### config.mk
export PLATFORM = asap7
export DESIGN_NAME = jtag_tap_responder
export DESIGN_NICKNAME = d
export VERILOG_FILES = /design/src/rtl/jtag_tap_responder.sv
export SDC_FILE = /design/constraint.sdc
export NUM_CORES = 1
export LEC_CHECK = 0
export BUFFER_PORTS_ARGS = -buffer_cell BUFx2_ASAP7_75t_R
export CORE_MARGIN = 3
export CORE_UTILIZATION = 54
export CORNER = WC
export CTS_CLUSTER_SIZE = 12
export DETAILED_ROUTE_END_ITERATION = 7
export PLACE_DENSITY = 0.81
export SYNTH_ARGS = -nofsm -noshare
export SYNTH_HDL_FRONTEND = slang
export SYNTH_SLANG_ARGS = --single-unit
### constraint.sdc
# times in ps, capacitances in fF
create_clock -name clk -period 423 [get_ports clk]
set_clock_uncertainty 10 [all_clocks]
set_input_delay 63.45 -clock clk [delete_from_list [all_inputs] [get_ports clk]]
set_output_delay 63.45 -clock clk [all_outputs]
set_load 10 [all_outputs]
### src/rtl/jtag_tap_responder.sv
// jtag_tap_responder: device-side IEEE 1149.1 TAP controller, oversampled in clk.
// Provides IDCODE and BYPASS. The optional 32-bit USER data register is
// built only when the JTAG_TAP_USER_EN macro is defined. Without it, code 4'h8
// decodes as BYPASS and the USER outputs are tied low.
module jtag_tap_responder #(
  parameter logic [31:0] IDCODE_VAL  = 32'h1000_0001,
  parameter int          IR_LEN      = 4,
  parameter int          SYNC_STAGES = 2
) (
  input  logic        clk,
  input  logic        rst_n,
  input  logic        tck_i,
  input  logic        tms_i,
  input  logic        tdi_i,
  output logic        tdo_o,
  output logic        tdo_oe_o,
  output logic [3:0]  tap_state_o,
  output logic        tlr_o,
  input  logic [31:0] user_din_i,
  output logic [31:0] user_dout_o,
  output logic        user_update_o
);

  typedef enum logic [3:0] {
    TLR      = 4'd0,
    RTI      = 4'd1,
    SEL_DR   = 4'd2,
    CAP_DR   = 4'd3,
    SHIFT_DR = 4'd4,
    EXIT1_DR = 4'd5,
    PAUSE_DR = 4'd6,
    EXIT2_DR = 4'd7,
    UPD_DR   = 4'd8,
    SEL_IR   = 4'd9,
    CAP_IR   = 4'd10,
    SHIFT_IR = 4'd11,
    EXIT1_IR = 4'd12,
    PAUSE_IR = 4'd13,
    EXIT2_IR = 4'd14,
    UPD_IR   = 4'd15
  } tap_state_t;

  localparam logic [IR_LEN-1:0] IR_IDCODE  = IR_LEN'(1);
  localparam logic [IR_LEN-1:0] IR_CAPTURE = {{(IR_LEN-2){1'b0}}, 2'b01};

  logic [SYNC_STAGES-1:0] tck_sync_p0, tms_sync_p0, tdi_sync_p0;
  logic                   tck_prev_p1;
  logic                   tck_s, tms_s, tdi_s;
  logic                   tck_rise, tck_fall;

  tap_state_t        state_q, state_d;
  logic [IR_LEN-1:0] ir_q, ir_shift_q;
  logic [31:0]       dr_shift_q;
  logic              bypass_q;
  logic              sel_idcode, sel_user, sel_bypass;

  // Pin synchronizers: equal depth keeps TCK, TMS and TDI aligned in time.
  always_ff @(posedge clk or negedge rst_n) begin
    if (!rst_n) begin
      tck_sync_p0 <= '0;
      tms_sync_p0 <= '0;
      tdi_sync_p0 <= '0;
      tck_prev_p1 <= 1'b0;
    end else begin
      tck_sync_p0 <= {tck_sync_p0[SYNC_STAGES-2:0], tck_i};
      tms_sync_p0 <= {tms_sync_p0[SYNC_STAGES-2:0], tms_i};
      tdi_sync_p0 <= {tdi_sync_p0[SYNC_STAGES-2:0], tdi_i};
      tck_prev_p1 <= tck_sync_p0[SYNC_STAGES-1];
    end
  end

  assign tck_s    = tck_sync_p0[SYNC_STAGES-1];
  assign tms_s    = tms_sync_p0[SYNC_STAGES-1];
  assign tdi_s    = tdi_sync_p0[SYNC_STAGES-1];
  assign tck_rise = tck_s & ~tck_prev_p1;
  assign tck_fall = ~tck_s & tck_prev_p1;

  // Instruction decode; anything unrecognised falls back to BYPASS.
  assign sel_idcode = (ir_q == IR_IDCODE);
`ifdef JTAG_TAP_USER_EN
  localparam logic [IR_LEN-1:0] IR_USER = IR_LEN'(8);
  assign sel_user   = (ir_q == IR_USER);
`else
  assign sel_user   = 1'b0;
`endif
  assign sel_bypass = ~sel_idcode & ~sel_user;

  // TAP state register.
  always_ff @(posedge clk or negedge rst_n) begin
    if (!rst_n) state_q <= TLR;
    else        state_q <= state_d;
  end

  // TAP next-state graph, advanced only in a TCK-rise cycle.
  always_comb begin
    state_d = state_q;
    if (tck_rise) begin
      case (state_q)
        TLR:      state_d = tms_s ? TLR      : RTI;
        RTI:      state_d = tms_s ? SEL_DR   : RTI;
        SEL_DR:   state_d = tms_s ? SEL_IR   : CAP_DR;
        CAP_DR:   state_d = tms_s ? EXIT1_DR : SHIFT_DR;
        SHIFT_DR: state_d = tms_s ? EXIT1_DR : SHIFT_DR;
        EXIT1_DR: state_d = tms_s ? UPD_DR   : PAUSE_DR;
        PAUSE_DR: state_d = tms_s ? EXIT2_DR : PAUSE_DR;
        EXIT2_DR: state_d = tms_s ? UPD_DR   : SHIFT_DR;
        UPD_DR:   state_d = tms_s ? SEL_DR   : RTI;
        SEL_IR:   state_d = tms_s ? TLR      : CAP_IR;
        CAP_IR:   state_d = tms_s ? EXIT1_IR : SHIFT_IR;
        SHIFT_IR: state_d = tms_s ? EXIT1_IR : SHIFT_IR;
        EXIT1_IR: state_d = tms_s ? UPD_IR   : PAUSE_IR;
        PAUSE_IR: state_d = tms_s ? EXIT2_IR : PAUSE_IR;
        EXIT2_IR: state_d = tms_s ? UPD_IR   : SHIFT_IR;
        UPD_IR:   state_d = tms_s ? SEL_DR   : RTI;
        default:  state_d = TLR;
      endcase
    end
  end

  // Capture/shift/update actions keyed on the state before the transition.
  always_ff @(posedge clk or negedge rst_n) begin
    if (!rst_n) begin
      ir_q       <= IR_IDCODE;
      ir_shift_q <= '0;
      dr_shift_q <= '0;
      bypass_q   <= 1'b0;
    end else if (tck_rise) begin
      case (state_q)
        TLR:      ir_q       <= IR_IDCODE;
        CAP_IR:   ir_shift_q <= IR_CAPTURE;
        SHIFT_IR: ir_shift_q <= {tdi_s, ir_shift_q[IR_LEN-1:1]};
        UPD_IR:   ir_q       <= ir_shift_q;
        CAP_DR: begin
          bypass_q <= 1'b0;
          if (sel_idcode) dr_shift_q <= IDCODE_VAL;
`ifdef JTAG_TAP_USER_EN
          else if (sel_user) dr_shift_q <= user_din_i;
`endif
        end
        SHIFT_DR: begin
          if (sel_bypass) bypass_q   <= tdi_s;
          else            dr_shift_q <= {tdi_s, dr_shift_q[31:1]};
        end
        default: ;
      endcase
    end
  end

`ifdef JTAG_TAP_USER_EN
  // USER parallel output: latched and strobed for one clk on Update-DR.
  always_ff @(posedge clk or negedge rst_n) begin
    if (!rst_n) begin
      user_dout_o   <= '0;
      user_update_o <= 1'b0;
    end else begin
      user_update_o <= tck_rise && (state_q == UPD_DR) && sel_user;
      if (tck_rise && (state_q == UPD_DR) && sel_user) user_dout_o <= dr_shift_q;
    end
  end
`else
  logic unused_user_din;
  assign unused_user_din = ^user_din_i;
  assign user_dout_o     = '0;
  assign user_update_o   = 1'b0;
`endif

  // TDO launch on TCK fall; the enable follows the post-rise shift states.
  always_ff @(posedge clk or negedge rst_n) begin
    if (!rst_n) begin
      tdo_o    <= 1'b0;
      tdo_oe_o <= 1'b0;
    end else if (tck_fall) begin
      if (state_q == SHIFT_IR) begin
        tdo_o    <= ir_shift_q[0];
        tdo_oe_o <= 1'b1;
      end else if (state_q == SHIFT_DR) begin
        tdo_o    <= sel_bypass ? bypass_q : dr_shift_q[0];
        tdo_oe_o <= 1'b1;
      end else begin
        tdo_oe_o <= 1'b0;
      end
    end
  end

  assign tap_state_o = state_q;
  assign tlr_o       = (state_q == TLR);

endmodule

==> impl_summary.txt, run 1 <==
----------------------------------------------------
[Setup path]
  Critical path's largest stage delay ... 111 ps
  Crit path max-delay cell type ... DFFASRHQNx1_ASAP7_75t_R
  Crit path launch ... tap_state_o[3]
  Critical path buffers and inverters ... 3
  Worst R2R Start ... tap_state_o[3]
  CP Cell Sequence ... BUFx3 > INVx8 > OR4x1 > OR3x2 > BUFx12f > OAI22x1
  Critical path class ... reg -> reg
  Worst reg-to-reg setup slack ... 5 ps
  Startpoint class of the critical path ... register
  Delay-heaviest family, CP ... simple AND/OR/NAND/NOR gates
  Critical R2R Capture ... dr_shift_q[13]
  Worst Path Max Fanout ... 27
  Cell depth of the worst flop-to-flop path ... 6
  Arrival time reported for the critical path endpoint ... 463 ps
  Endpoint type of the worst setup path ... register
  Logic depth of the worst path, buffers included ... 6
  Required time worst endpoint ... 468 ps

[STA]
  Total setup violations reported at the end of the flow ... 0
  Final Hold Slack ... 21.10 ps
  Setup repair after global routing missed its margin ... true
  Fmax ... 2393 MHz
  Post-layout minimum cycle time ... 417.8 ps
  Pins Over Slew Limit ... 0
  Hold Violations, Final ... 0
  Worst rel slew slack ... 49.91%
  Fin crit share ... 98.77%
  Setup TNS Final ... 0 ps
  Transition time at the pin with the least slew margin ... 160.3 ps

[Placed design]
  GP Congestion ... 0.5211
  Dpl cell area ... 43.38 sq um
  Total of buffers placed on input and output ports ... 11
  DPL Wire Length ... 549.3 um

[Cells and area]
  Final Net Count ... 380
  Antenna cell count ... 0
  Area growth, synth to finish ... 18.47%
  Post-route standard cell area excluding fillers ... 47.22 sq um
  Fraction of layout instances using a drive strength above 1 ... 26.45%
  Utilization after layout ... 68.33%

[Die]
  Die span in y ... 14.59 um
  # rows ... 30
  I/O pin total ... 77
  Chip width ... 14.59 um
  Core region area ... 69.11 sq um
  Die ar. ... 212.9 sq um
  Starting utilization of the core area ... 57.68%

[Detailed routing]
  Iteration-0 DRC Markers ... 50
  Antenna Nets Post-Route ... 0
  Length of routed M3 wiring ... 373 um
  First drt pass iteration count ... 4
  Total DRC errors in the routed layout ... 0
  Routed length on M4 ... 119 um
  Via count ... 2568
  Total wire length ... 768 um
  M2 Routed Length ... 253 um
  Average vias per placed instance ... 6.356
  Average routed wire per standard cell ... 1.901 um

[Yosys]
  Synthesized instance count ... 241
  Main synth FF type ... DFFASRHQNx1_ASAP7_75t_R
  Cell type contributing the most total cell area after synthesis ... DFFASRHQNx1_ASAP7_75t_R
  Top post-synthesis cells by area ... DFFASRHQNx1_ASAP7_75t_R, OAI22x1_ASAP7_75t_R, BUFx2_ASAP7_75t_R
  Post-synthesis register bit count ... 54
  Proportion of synthesized chip area in sequential cells ... 51.35%
  Number of different library cells in the post-synthesis netlist ... 38
  Netlist area before placement ... 39.86 sq um
  Avg Cell Area, Syn ... 0.1654 sq um
  Yosys warnings ... 1
  Leading post-synthesis cells by instance count ... DFFASRHQNx1_ASAP7_75t_R, BUFx2_ASAP7_75t_R, OAI22x1_ASAP7_75t_R, INVx1_ASAP7_75t_R, OR3x1_ASAP7_75t_R
  Fraction of post-synthesis cell area in the top cell type by area ... 51.35%
  Cell with the most instances after synthesis ... DFFASRHQNx1_ASAP7_75t_R
  Synth async-reset ratio ... 100.0%

[Power and ir drop]
  Switching share of power ... 45.51%
  Proportion of power drawn by the clock network ... 14.4%
  Internal power component ... 0.2113 mW
  Net switching power of the design ... 0.1769 mW
  Reg power frac ... 30.4%
  Comb pwr share ... 55.2%
  Leakage ... 444.1 nW
  Cell Pwr Density ... 8230 nW/um^2
  IR drop worst, VDD ... 2471 uV

[Worst hold path]
  Worst hold path class ... in -> async

[Global route]
  Final global-route overflow total ... 0
  Maximum number of pins on one net before global-route repair ... 28
  Overall global routing resource usage ... 4.233%
  Via count of the first global-routing pass ... 2318
  First-pass GRT wire length ... 1180 um

[Clock network]
  Clock tree from TritonCTS ... done
  H-tree depth ... 2
  Clock latency on the worst-skew pair ... 88 ps
  Cell at the root of the clock tree ... BUFx2_ASAP7_75t_R
  Maximum clock insertion buffer count ... 2
  TritonCTS Sinks ... 54
  TritonCTS buffer count ... 5
  Clock transition time at the flip-flop clock pins of the worst setup and hold paths ... 73 ps

[Job]
  Total of max-cap violations ... 0

[Outcome]
  Outcome ... finished, final reports clean

----------------------------------------------------
-- state kept, by name, indices dropped and copies added (netlist names) --
name         flops
ir_shift_q       4
tdi_sync_p0      2
tck_sync_p0      2
ir_q             4
tdo_o            1
tms_sync_p0      2
bypass_q         1
dr_shift_q      32
tck_prev_p1      1
tdo_oe_o         1
tap_state_o      4
-- worst min-delay path: cells and delay by family --
kind	cells	cell delay [ps]
buf+inv	3	118
-- repair_timing --
action / CTS / global route
setup buffers: 5 / 10
hold buffers: 9 / 3
resized for setup: 22 / 11
endpoints found under the hold margin: 23 / 3
endpoints found under the setup margin: 17 / 30
-- placed cells by master (no fill, tap or decap), drive strengths merged --
cell	count
AND2	6
AND3	7
AND4	8
AND5	2
AO21	4
AO211	1
AO221	3
AO32	1
AOI21	3
AOI211	1
AOI22	2
AOI221	1
BUF	66
CKINVDC	1
DFFASRHQN	54
INV	25
NAND2	2
NOR2	2
OA21	1
OA211	2
OA22	4
OA31	1
OAI21	6
OAI22	32
OR3	14
OR4	4
OR5	3
TIEHI	54
TIELO	33
XOR2	1
-- cell families after synthesis --
| kind of cell | count (synthesis) | share of synthesized area, % |
|---|---|---|
| flip-flops | 54 | 51.35 |
| AO/OA/AOI/OAI | 62 | 21.73 |
| other | 2 | 0.2195 |
| AND/OR/NAND/NOR | 48 | 11.41 |
| XOR/XNOR | 1 | 0.4023 |
| buffers and inverters | 74 | 14.89 |
-- area by class of cell --
cell class                      count  area, sq um
Fill cell                         315        21.88
Sequential cell                    54        20.47
Multi-Input combinational cell    111        13.37
Timing Repair Buffer               60        5.642
Tie cell                           87        3.805
Tap cell                           60        1.750
Inverter                           24        1.254
Clock buffer                        6       0.5395
Clock inverter                      2       0.3937
-- per-stage QoR --
stage | cells | setup slack (ps) | power, mW
after floorplan | 326 | 15.04 | 0.2874
after global placement | 369 | 7.780 | 0.2945
after detailed placement | 369 | 4.498 | 0.2962
after CTS | 391 | -1.670 | 0.3678
after global routing | 404 | -5.148 | 0.4026
final | 404 | 5.187 | 0.3887
-- worst max path at each step --
stage                           endpoint  slack, ps
after floorplan                  ir_q[0]         15
after global placement          bypass_q          8
after detailed placement        bypass_q          4
after CTS                          tlr_o         -2
after global routing               tlr_o         -5
final                     dr_shift_q[13]          5
-- per-layer routing --
layer / vias to the layer above / global-route usage (%) / share of wire (%)
M7: - / 0 / 0
M6: 0 / 0 / 0
M5: 0 / 0.9592 / 2.7
M4: 25 / 3.093 / 15
M3: 172 / 7.956 / 49
M2: 1433 / 8.760 / 33
M1: 938 / - / -
-- power groups by stage --
| stage | Sequential [mW] | Combinational [mW] | Clock (mW) |
|---|---|---|---|
| 2_1_floorplan | 0.119 | 0.169 | 0 |
| 3_3_place_gp | 0.123 | 0.172 | 0 |
| 3_5_place_dp | 0.123 | 0.173 | 0 |
| 4_1_cts | 0.118 | 0.193 | 0.0567 |
| 5_1_grt | 0.120 | 0.223 | 0.0601 |
| 6_report | 0.118 | 0.215 | 0.0558 |
Power figures use the tool's default switching activity.
==> inputs of run 2 (changes only) <==
--- a/config.mk
+++ b/config.mk
@@ -7,11 +7,11 @@
 export LEC_CHECK = 0
 export BUFFER_PORTS_ARGS = -buffer_cell BUFx2_ASAP7_75t_R
 export CORE_MARGIN = 3
-export CORE_UTILIZATION = 54
+export CORE_UTILIZATION = 48
 export CORNER = WC
 export CTS_CLUSTER_SIZE = 12
 export DETAILED_ROUTE_END_ITERATION = 7
-export PLACE_DENSITY = 0.81
+export PLACE_DENSITY = 0.74
 export SYNTH_ARGS = -nofsm -noshare
 export SYNTH_HDL_FRONTEND = slang
 export SYNTH_SLANG_ARGS = --single-unit
==> run 2 against run 1 <==
The run now ends with negative setup slack unresolved. Highest routed layer unchanged. Flip-flop and latch count is the same. Largest power group unchanged. Worst hold slack lost 13 ps. Fmax shrank 1.4%. Critical path depth shrank 1. Count of clock-buffer cells in the layout shrank 1. Setup slack lost 5.8 ps.
==> impl_summary.txt, run 2 (synthesis results as in run 1) <==
----------------------------------------------------
[Global route]
  M3 usage ... 7.473% (-0.48 points)
  First-pass GRT wire length ... 1157 um (-1.9%)
  Final global-route overflow total ... 0 (unchanged)
  GR Layer Usage M2 ... 8.191% (-0.57 points)
  Maximum number of pins on one net before global-route repair ... 25 (-11%)
  GRT busiest layer ... M2
  M4 routing resource usage after global routing ... 2.490% (-0.60 points)
  Overall global routing resource usage ... 3.917% (-0.32 points)
  Via count of the first global-routing pass ... 2299 (-0.82%)

[Die]
  Die span in y ... 15.11 um (+3.6%)
  Chip width ... 15.11 um (+3.6%)
  Starting utilization of the core area ... 50.86% (-6.8 points)
  # rows ... 32 (+6.7%)
  I/O pin total ... 77 (unchanged)
  Core region area ... 78.38 sq um (+13%)
  Die ar. ... 228.4 sq um (+7.3%)

[STA]
  Total setup violations reported at the end of the flow ... 4 (+4)
  Hold Violations, Final ... 0 (unchanged)
  Worst setup slack after layout ... -0.6579 ps (-5.845 ps)
  Post-layout minimum cycle time ... 423.7 ps (+5.845 ps)
  Setup repair after global routing missed its margin ... true
  Worst rel slew slack ... 59.75% (+9.8 points)
  Pins Over Slew Limit ... 0 (unchanged)
  Fin crit share ... 100.2% (+1.4 points)
  Final Hold Slack ... 8.525 ps (-12.58 ps)
  Fmax ... 2360 MHz (-1.4%)
  Transition time at the pin with the least slew margin ... 128.8 ps (-31.49 ps)
  Setup TNS Final ... -1.662 ps (-1.662 ps)

[Setup path]
  CP Cell Sequence ... BUFx3 > OR4x1 > OR3x2 > BUFx10 > OAI22x1
  Critical R2R Capture ... dr_shift_q[5]
  Required time worst endpoint ... 470 ps (+2 ps)
  Critical path buffers and inverters ... 2 (-1)
  Endpoint type of the worst setup path ... register
  Critical path's largest stage delay ... 123 ps (+13 ps)
  Logic depth of the worst path, buffers included ... 5 (-1)
  Crit path launch ... tap_state_o[2]
  Startpoint class of the critical path ... register
  Crit path max-delay cell type ... DFFASRHQNx1_ASAP7_75t_R
  Worst reg-to-reg setup slack ... -0.7 ps (-6 ps)
  Cell depth of the worst flop-to-flop path ... 5 (-1)
  Critical path class ... reg -> reg
  Worst R2R Start ... tap_state_o[2]
  Arrival time reported for the critical path endpoint ... 471 ps (+8 ps)
  Worst Path Max Fanout ... 24 (-11%)
  Delay-heaviest family, CP ... simple AND/OR/NAND/NOR gates

[Clock network]
  TritonCTS buffer count ... 5 (unchanged)
  Cell at the root of the clock tree ... BUFx2_ASAP7_75t_R
  Clock tree from TritonCTS ... done
  Maximum clock insertion buffer count ... 2 (unchanged)
  Clock transition time at the flip-flop clock pins of the worst setup and hold paths ... 80 ps (+7 ps)
  H-tree depth ... 2 (unchanged)
  Clock latency on the worst-skew pair ... 90 ps (+2 ps)
  TritonCTS Sinks ... 54 (unchanged)

[Power and ir drop]
  Leakage ... 427.4 nW (-3.8%)
  Cell Pwr Density ... 8017 nW/um^2 (-2.6%)
  IR drop worst, VDD ... 2171 uV (-12%)

[Cells and area]
  Number of fill cells ... 397 (+26%)
  Register name with the most flops ... dr_shift_q
  Finished Layout Cells ... 406 (+0.50%)
  Fraction of layout instances using a drive strength above 1 ... 26.02% (-0.43 points)
  Max reg flops ... 32 (unchanged)
  Post-route standard cell area excluding fillers ... 46.77 sq um (-0.96%)
  Final Net Count ... 378 (-0.53%)
  Leading cell types in the layout, fill and taps excluded ... DFFASRHQNx1_ASAP7_75t_R, TIEHIx1_ASAP7_75t_R, BUFx2_ASAP7_75t_R
  Area growth, synth to finish ... 17.34%
  Utilization after layout ... 59.67% (-8.7 points)
  Antenna cell count ... 0 (unchanged)

[Placed design]
  GP Congestion ... 0.5557 (+6.6%)
  Cell Count Post-Placement ... 373 (+1.1%)
  DPL Wire Length ... 560.7 um (+2.1%)
  Total of buffers placed on input and output ports ... 11 (unchanged)
  Dpl cell area ... 43.51 sq um (+0.30%)

[Detailed routing]
  Average routed wire per standard cell ... 1.818 um (-4.4%)
  Average vias per placed instance ... 6.197 (-2.5%)
  Total DRC errors in the routed layout ... 0 (unchanged)
  First drt pass iteration count ... 3 (-1)
  Total wire length ... 738 um (-3.9%)
  Iteration-0 DRC Markers ... 87 (+74%)
  Via count ... 2516 (-2.0%)
  Antenna Nets Post-Route ... 0 (unchanged)

[Outcome]
  Failing checks ... negative setup slack
  Outcome ... complete, but fails checks

[Worst hold path]
  Worst hold path class ... in -> async

[Job]
  Total of max-cap violations ... 0 (unchanged)

----------------------------------------------------
## run 2: changes by cell type in the layout (fill, tap and decap cells not counted), sizes merged
cell / change
BUF: -3
INV: +1
## run 2: cell type report
cell class                 count  area [sq um]  area share [%]
clock inverter                 3        0.5103           1.091
timing repair buffer          58         5.118           10.94
sequential                    54         20.47           43.77
tap                           64         1.866           3.990
inverter                      24         1.268           2.712
clock buffer                   5        0.3645          0.7793
multi-input combinational    111         13.37           28.58
tie                           87         3.805           8.136
## run 2: worst max-delay path by stage
| stage | end | slack [ps] |
|---|---|---|
| final | dr_shift_q[5] | -0.7 |
| after global routing | dr_shift_q[7] | -7 |
| after CTS | tlr_o | -2 |
| after detailed placement | ir_q[2] | 5 |
| after global placement | ir_q[3] | 10 |
| after floorplan | ir_q[0] | 15 |
## run 2: worst min-delay path: cells and delay by family
| kind | cells | cell delay, ps |
|---|---|---|
| buffers and inverters | 4 | 100 |
## run 2: power breakdown
part | leakage, nW | total (mW) | switching, mW | internal [mW]
registers | 109 | 0.118 | 0.0137 | 0.104
logic | 309 | 0.204 | 0.122 | 0.0813
clock network | 9.55 | 0.0529 | 0.0392 | 0.0137
## run 2: stage by stage
| step | worst slack [ps] | power, mW |
|---|---|---|
| 6_report | -0.6579 | 0.3750 |
| 5_1_grt | -6.716 | 0.3891 |
| 4_1_cts | -1.988 | 0.3626 |
| 3_5_place_dp | 4.500 | 0.2984 |
| 3_3_place_gp | 10.17 | 0.2962 |
| 2_1_floorplan | 15.04 | 0.2874 |
## run 2: routing by layer
metal  part of all wire [%]  wire length (um)  up-vias
M7                        0                 0        -
M6                        0                 0        0
M5                      3.0                22        0
M4                       14               107       22
M3                       48               356      174
M2                       34               252     1386
M1                        -                 -      934
## run 2: repair_timing
action | 4_1_cts | 5_1_grt
hold endpoints to repair | 25 | 0
setup buffers | 4 | 9
hold buffers | 13 | 0
setup endpoints to repair | 9 | 29
pin swaps | 0 | 1
gates resized for setup | 17 | 4
==> inputs of run 3 (changes only) <==
--- a/config.mk
+++ b/config.mk
@@ -5,13 +5,13 @@
 export SDC_FILE = /design/constraint.sdc
 export NUM_CORES = 1
 export LEC_CHECK = 0
-export BUFFER_PORTS_ARGS = -buffer_cell BUFx2_ASAP7_75t_R
 export CORE_MARGIN = 3
 export CORE_UTILIZATION = 48
 export CORNER = WC
 export CTS_CLUSTER_SIZE = 12
 export DETAILED_ROUTE_END_ITERATION = 7
-export PLACE_DENSITY = 0.74
+export DONT_BUFFER_PORTS = 1
+export PLACE_DENSITY = 0.65
 export SYNTH_ARGS = -nofsm -noshare
 export SYNTH_HDL_FRONTEND = slang
 export SYNTH_SLANG_ARGS = --single-unit
==> run 3 against run 2 <==
The flow now finishes without violations. Core utilization increased by 0.65 points. Critical path depth increased by 1. Combinational power increased by 6%. Register-to-register slack improved by 8 ps. Critical endpoint is now dr_shift_q[4]. Via count increased by 1.5%.
==> impl_summary.txt, run 3 (synthesis results as in run 1) <==
----------------------------------------------------
[Setup path]
  Required time worst endpoint ... 473 ps (+3 ps)
  Endpoint type of the worst setup path ... register
  Delay-heaviest family, CP ... simple AND/OR/NAND/NOR gates
  Cell depth of the worst flop-to-flop path ... 6 (+1)
  Worst R2R Start ... tap_state_o[3]
  CP Cell Sequence ... BUFx3 > INVx8 > OR4x1 > OR3x2 > BUFx12f > OAI22x1
  Critical R2R Capture ... dr_shift_q[4]
  Arrival time reported for the critical path endpoint ... 466 ps (-5 ps)
  Critical path's largest stage delay ... 116 ps (-7 ps)
  Worst Path Max Fanout ... 31 (+29%)
  Worst reg-to-reg setup slack ... 7 ps (+8 ps)
  Startpoint class of the critical path ... register
  Critical path class ... reg -> reg
  Crit path max-delay cell type ... DFFASRHQNx1_ASAP7_75t_R
  Critical path buffers and inverters ... 3 (+1)

[Die]
  Chip width ... 15.11 um (unchanged)
  Die span in y ... 15.11 um (unchanged)
  Core region area ... 78.38 sq um (unchanged)
  Die ar. ... 228.4 sq um (unchanged)
  # rows ... 32 (unchanged)
  Starting utilization of the core area ... 50.86% (unchanged)
  I/O pin total ... 77 (unchanged)

[Detailed routing]
  Average vias per placed instance ... 6.273 (+1.2%)
  Total DRC errors in the routed layout ... 0 (unchanged)
  Antenna Nets Post-Route ... 0 (unchanged)
  First drt pass iteration count ... 4 (+1)
  Via count ... 2553 (+1.5%)
  Average routed wire per standard cell ... 1.799 um (-1.1%)
  Total wire length ... 732 um (-0.81%)
  Iteration-0 DRC Markers ... 59 (-32%)

[Cells and area]
  Area used by multi-input combinational logic ... 13.38 sq um (+0.11%)
  Finished Layout Cells ... 407 (+0.25%)
  Register area ... 20.47 sq um (unchanged)
  Antenna cell count ... 0 (unchanged)
  Final Net Count ... 379 (+0.26%)
  Area growth, synth to finish ... 18.62%
  Fraction of layout instances using a drive strength above 1 ... 26.53% (+0.51 points)
  Leading cell types in the layout, fill and taps excluded ... DFFASRHQNx1_ASAP7_75t_R, TIEHIx1_ASAP7_75t_R, BUFx2_ASAP7_75t_R
  Number of fill cells ... 398 (+0.25%)
  Post-route standard cell area excluding fillers ... 47.28 sq um (+1.1%)
  Max reg flops ... 32 (unchanged)
  Register name with the most flops ... dr_shift_q

[Clock network]
  Clock latency on the worst-skew pair ... 91 ps (about the same)
  TritonCTS buffer count ... 5 (unchanged)
  TritonCTS Sinks ... 54 (unchanged)
  Clock transition time at the flip-flop clock pins of the worst setup and hold paths ... 79 ps (about the same)
  Clock tree from TritonCTS ... done
  Cell at the root of the clock tree ... BUFx2_ASAP7_75t_R
  Maximum clock insertion buffer count ... 2 (unchanged)
  H-tree depth ... 2 (unchanged)

[Global route]
  Maximum number of pins on one net before global-route repair ... 54 (+120%)
  First-pass GRT wire length ... 1168 um (+0.95%)
  Via count of the first global-routing pass ... 2328 (+1.3%)
  Overall global routing resource usage ... 3.850% (-0.066 points)
  Final global-route overflow total ... 0 (unchanged)

[Worst hold path]
  Worst hold path class ... in -> reg
  Beginning of the worst hold path ... tck_i
  Cell count of the worst hold path ... 4
  Worst hold endpoint ... tck_sync_p0[0]

[Power and ir drop]
  IR drop worst, VDD ... 2437 uV (+12%)
  Leakage ... 448.3 nW (+4.9%)
  Cell Pwr Density ... 8231 nW/um^2 (+2.7%)

[Placed design]
  Total of buffers placed on input and output ports ... 0 (-11)
  Cell Count Post-Placement ... 363 (-2.7%)
  DPL Wire Length ... 527.8 um (-5.9%)
  Pre-CTS WS ... 17.26 ps (+12.76 ps)
  GP Congestion ... 0.5460 (-1.7%)
  Dpl cell area ... 42.87 sq um (-1.5%)

[Job]
  Total of max-cap violations ... 0 (unchanged)

[STA]
  Transition time at the pin with the least slew margin ... 159.0 ps (+30.16 ps)
  Worst rel slew slack ... 50.32% (-9.4 points)
  Total setup violations reported at the end of the flow ... 0 (-4)
  Hold Violations, Final ... 0 (unchanged)
  Setup TNS Final ... 0 ps (+1.662 ps)
  Worst setup slack after layout ... 7.275 ps (+7.932 ps)
  Post-layout minimum cycle time ... 415.7 ps (-7.932 ps)
  Pins Over Slew Limit ... 0 (unchanged)
  Fin crit share ... 98.28% (-1.9 points)
  Fmax ... 2405 MHz (+1.9%)
  Setup repair after global routing missed its margin ... true

[Outcome]
  Outcome ... finished, final reports clean

----------------------------------------------------
-- run 3: per-layer routing --
| layer | vias to the layer above | share of wire [%] | wire, um | global-route usage (%) |
|---|---|---|---|---|
| M3 | 160 | 44 | 321 | 6.811 |
| M6 | 0 | 0 | 0 | 0 |
| M2 | 1435 | 39 | 284 | 8.503 |
| M4 | 22 | 14 | 104 | 2.747 |
| M7 | - | 0 | 0 | 0 |
| M1 | 936 | - | - | - |
| M5 | 0 | 3.1 | 23 | 0.8544 |
-- run 3: stage by stage --
| step | hold slack, ps | utilization, % | power [mW] |
|---|---|---|---|
| 6_report | 26.22 | 60.32 | 0.3892 |
| 5_1_grt | 19.83 | 60.32 | 0.4041 |
| 4_1_cts | 22.03 | 58.22 | 0.3628 |
| 3_5_place_dp | 24.63 | 54.69 | 0.2935 |
| 3_3_place_gp | 25.73 | 54.69 | 0.2929 |
| 2_1_floorplan | 10.61 | - | 0.2874 |
-- run 3: how the worst max path moves through the flow --
stage	depth (start not counted)	from	endpoint	slack [ps]
final	6	tap_state_o[3]	dr_shift_q[4]	7
after floorplan	6	tap_state_o[3]	ir_q[0]	15
after global routing	3	tap_state_o[1]	tlr_o	-4
after global placement	4	tap_state_o[3]	ir_q[1]	19
after detailed placement	4	tap_state_o[3]	ir_q[1]	17
after CTS	6	tap_state_o[3]	dr_shift_q[26]	0.2
-- run 3: cell type report --
cell class                      instances  share of cell area (%)
Timing Repair Buffer                   59                   12.24
Inverter                               24                   2.652
Sequential cell                        54                   43.29
Tap cell                               64                   3.947
Clock inverter                          3                  0.7401
Multi-Input combinational cell        111                   28.31
Tie cell                               87                   8.048
Clock buffer                            5                  0.7709
-- run 3: timing repair --
item                                    4_1_cts  5_1_grt
hold endpoints to repair                     57        0
hold buffers                                 18        0
pin swaps                                     0        2
setup buffers                                 3       15
endpoints found under the setup margin        3       41
-- run 3: where the power goes --
group          leakage [nW]  internal [mW]  switching (mW)  total [mW]
clock network          11.1         0.0148          0.0405      0.0553
registers               109          0.104          0.0137       0.118
logic                   328         0.0907           0.125       0.216
-- run 3: tightest hold or removal path, delay by kind of cell --
kind	cells	cell delay, ps
buf+inv	4	102
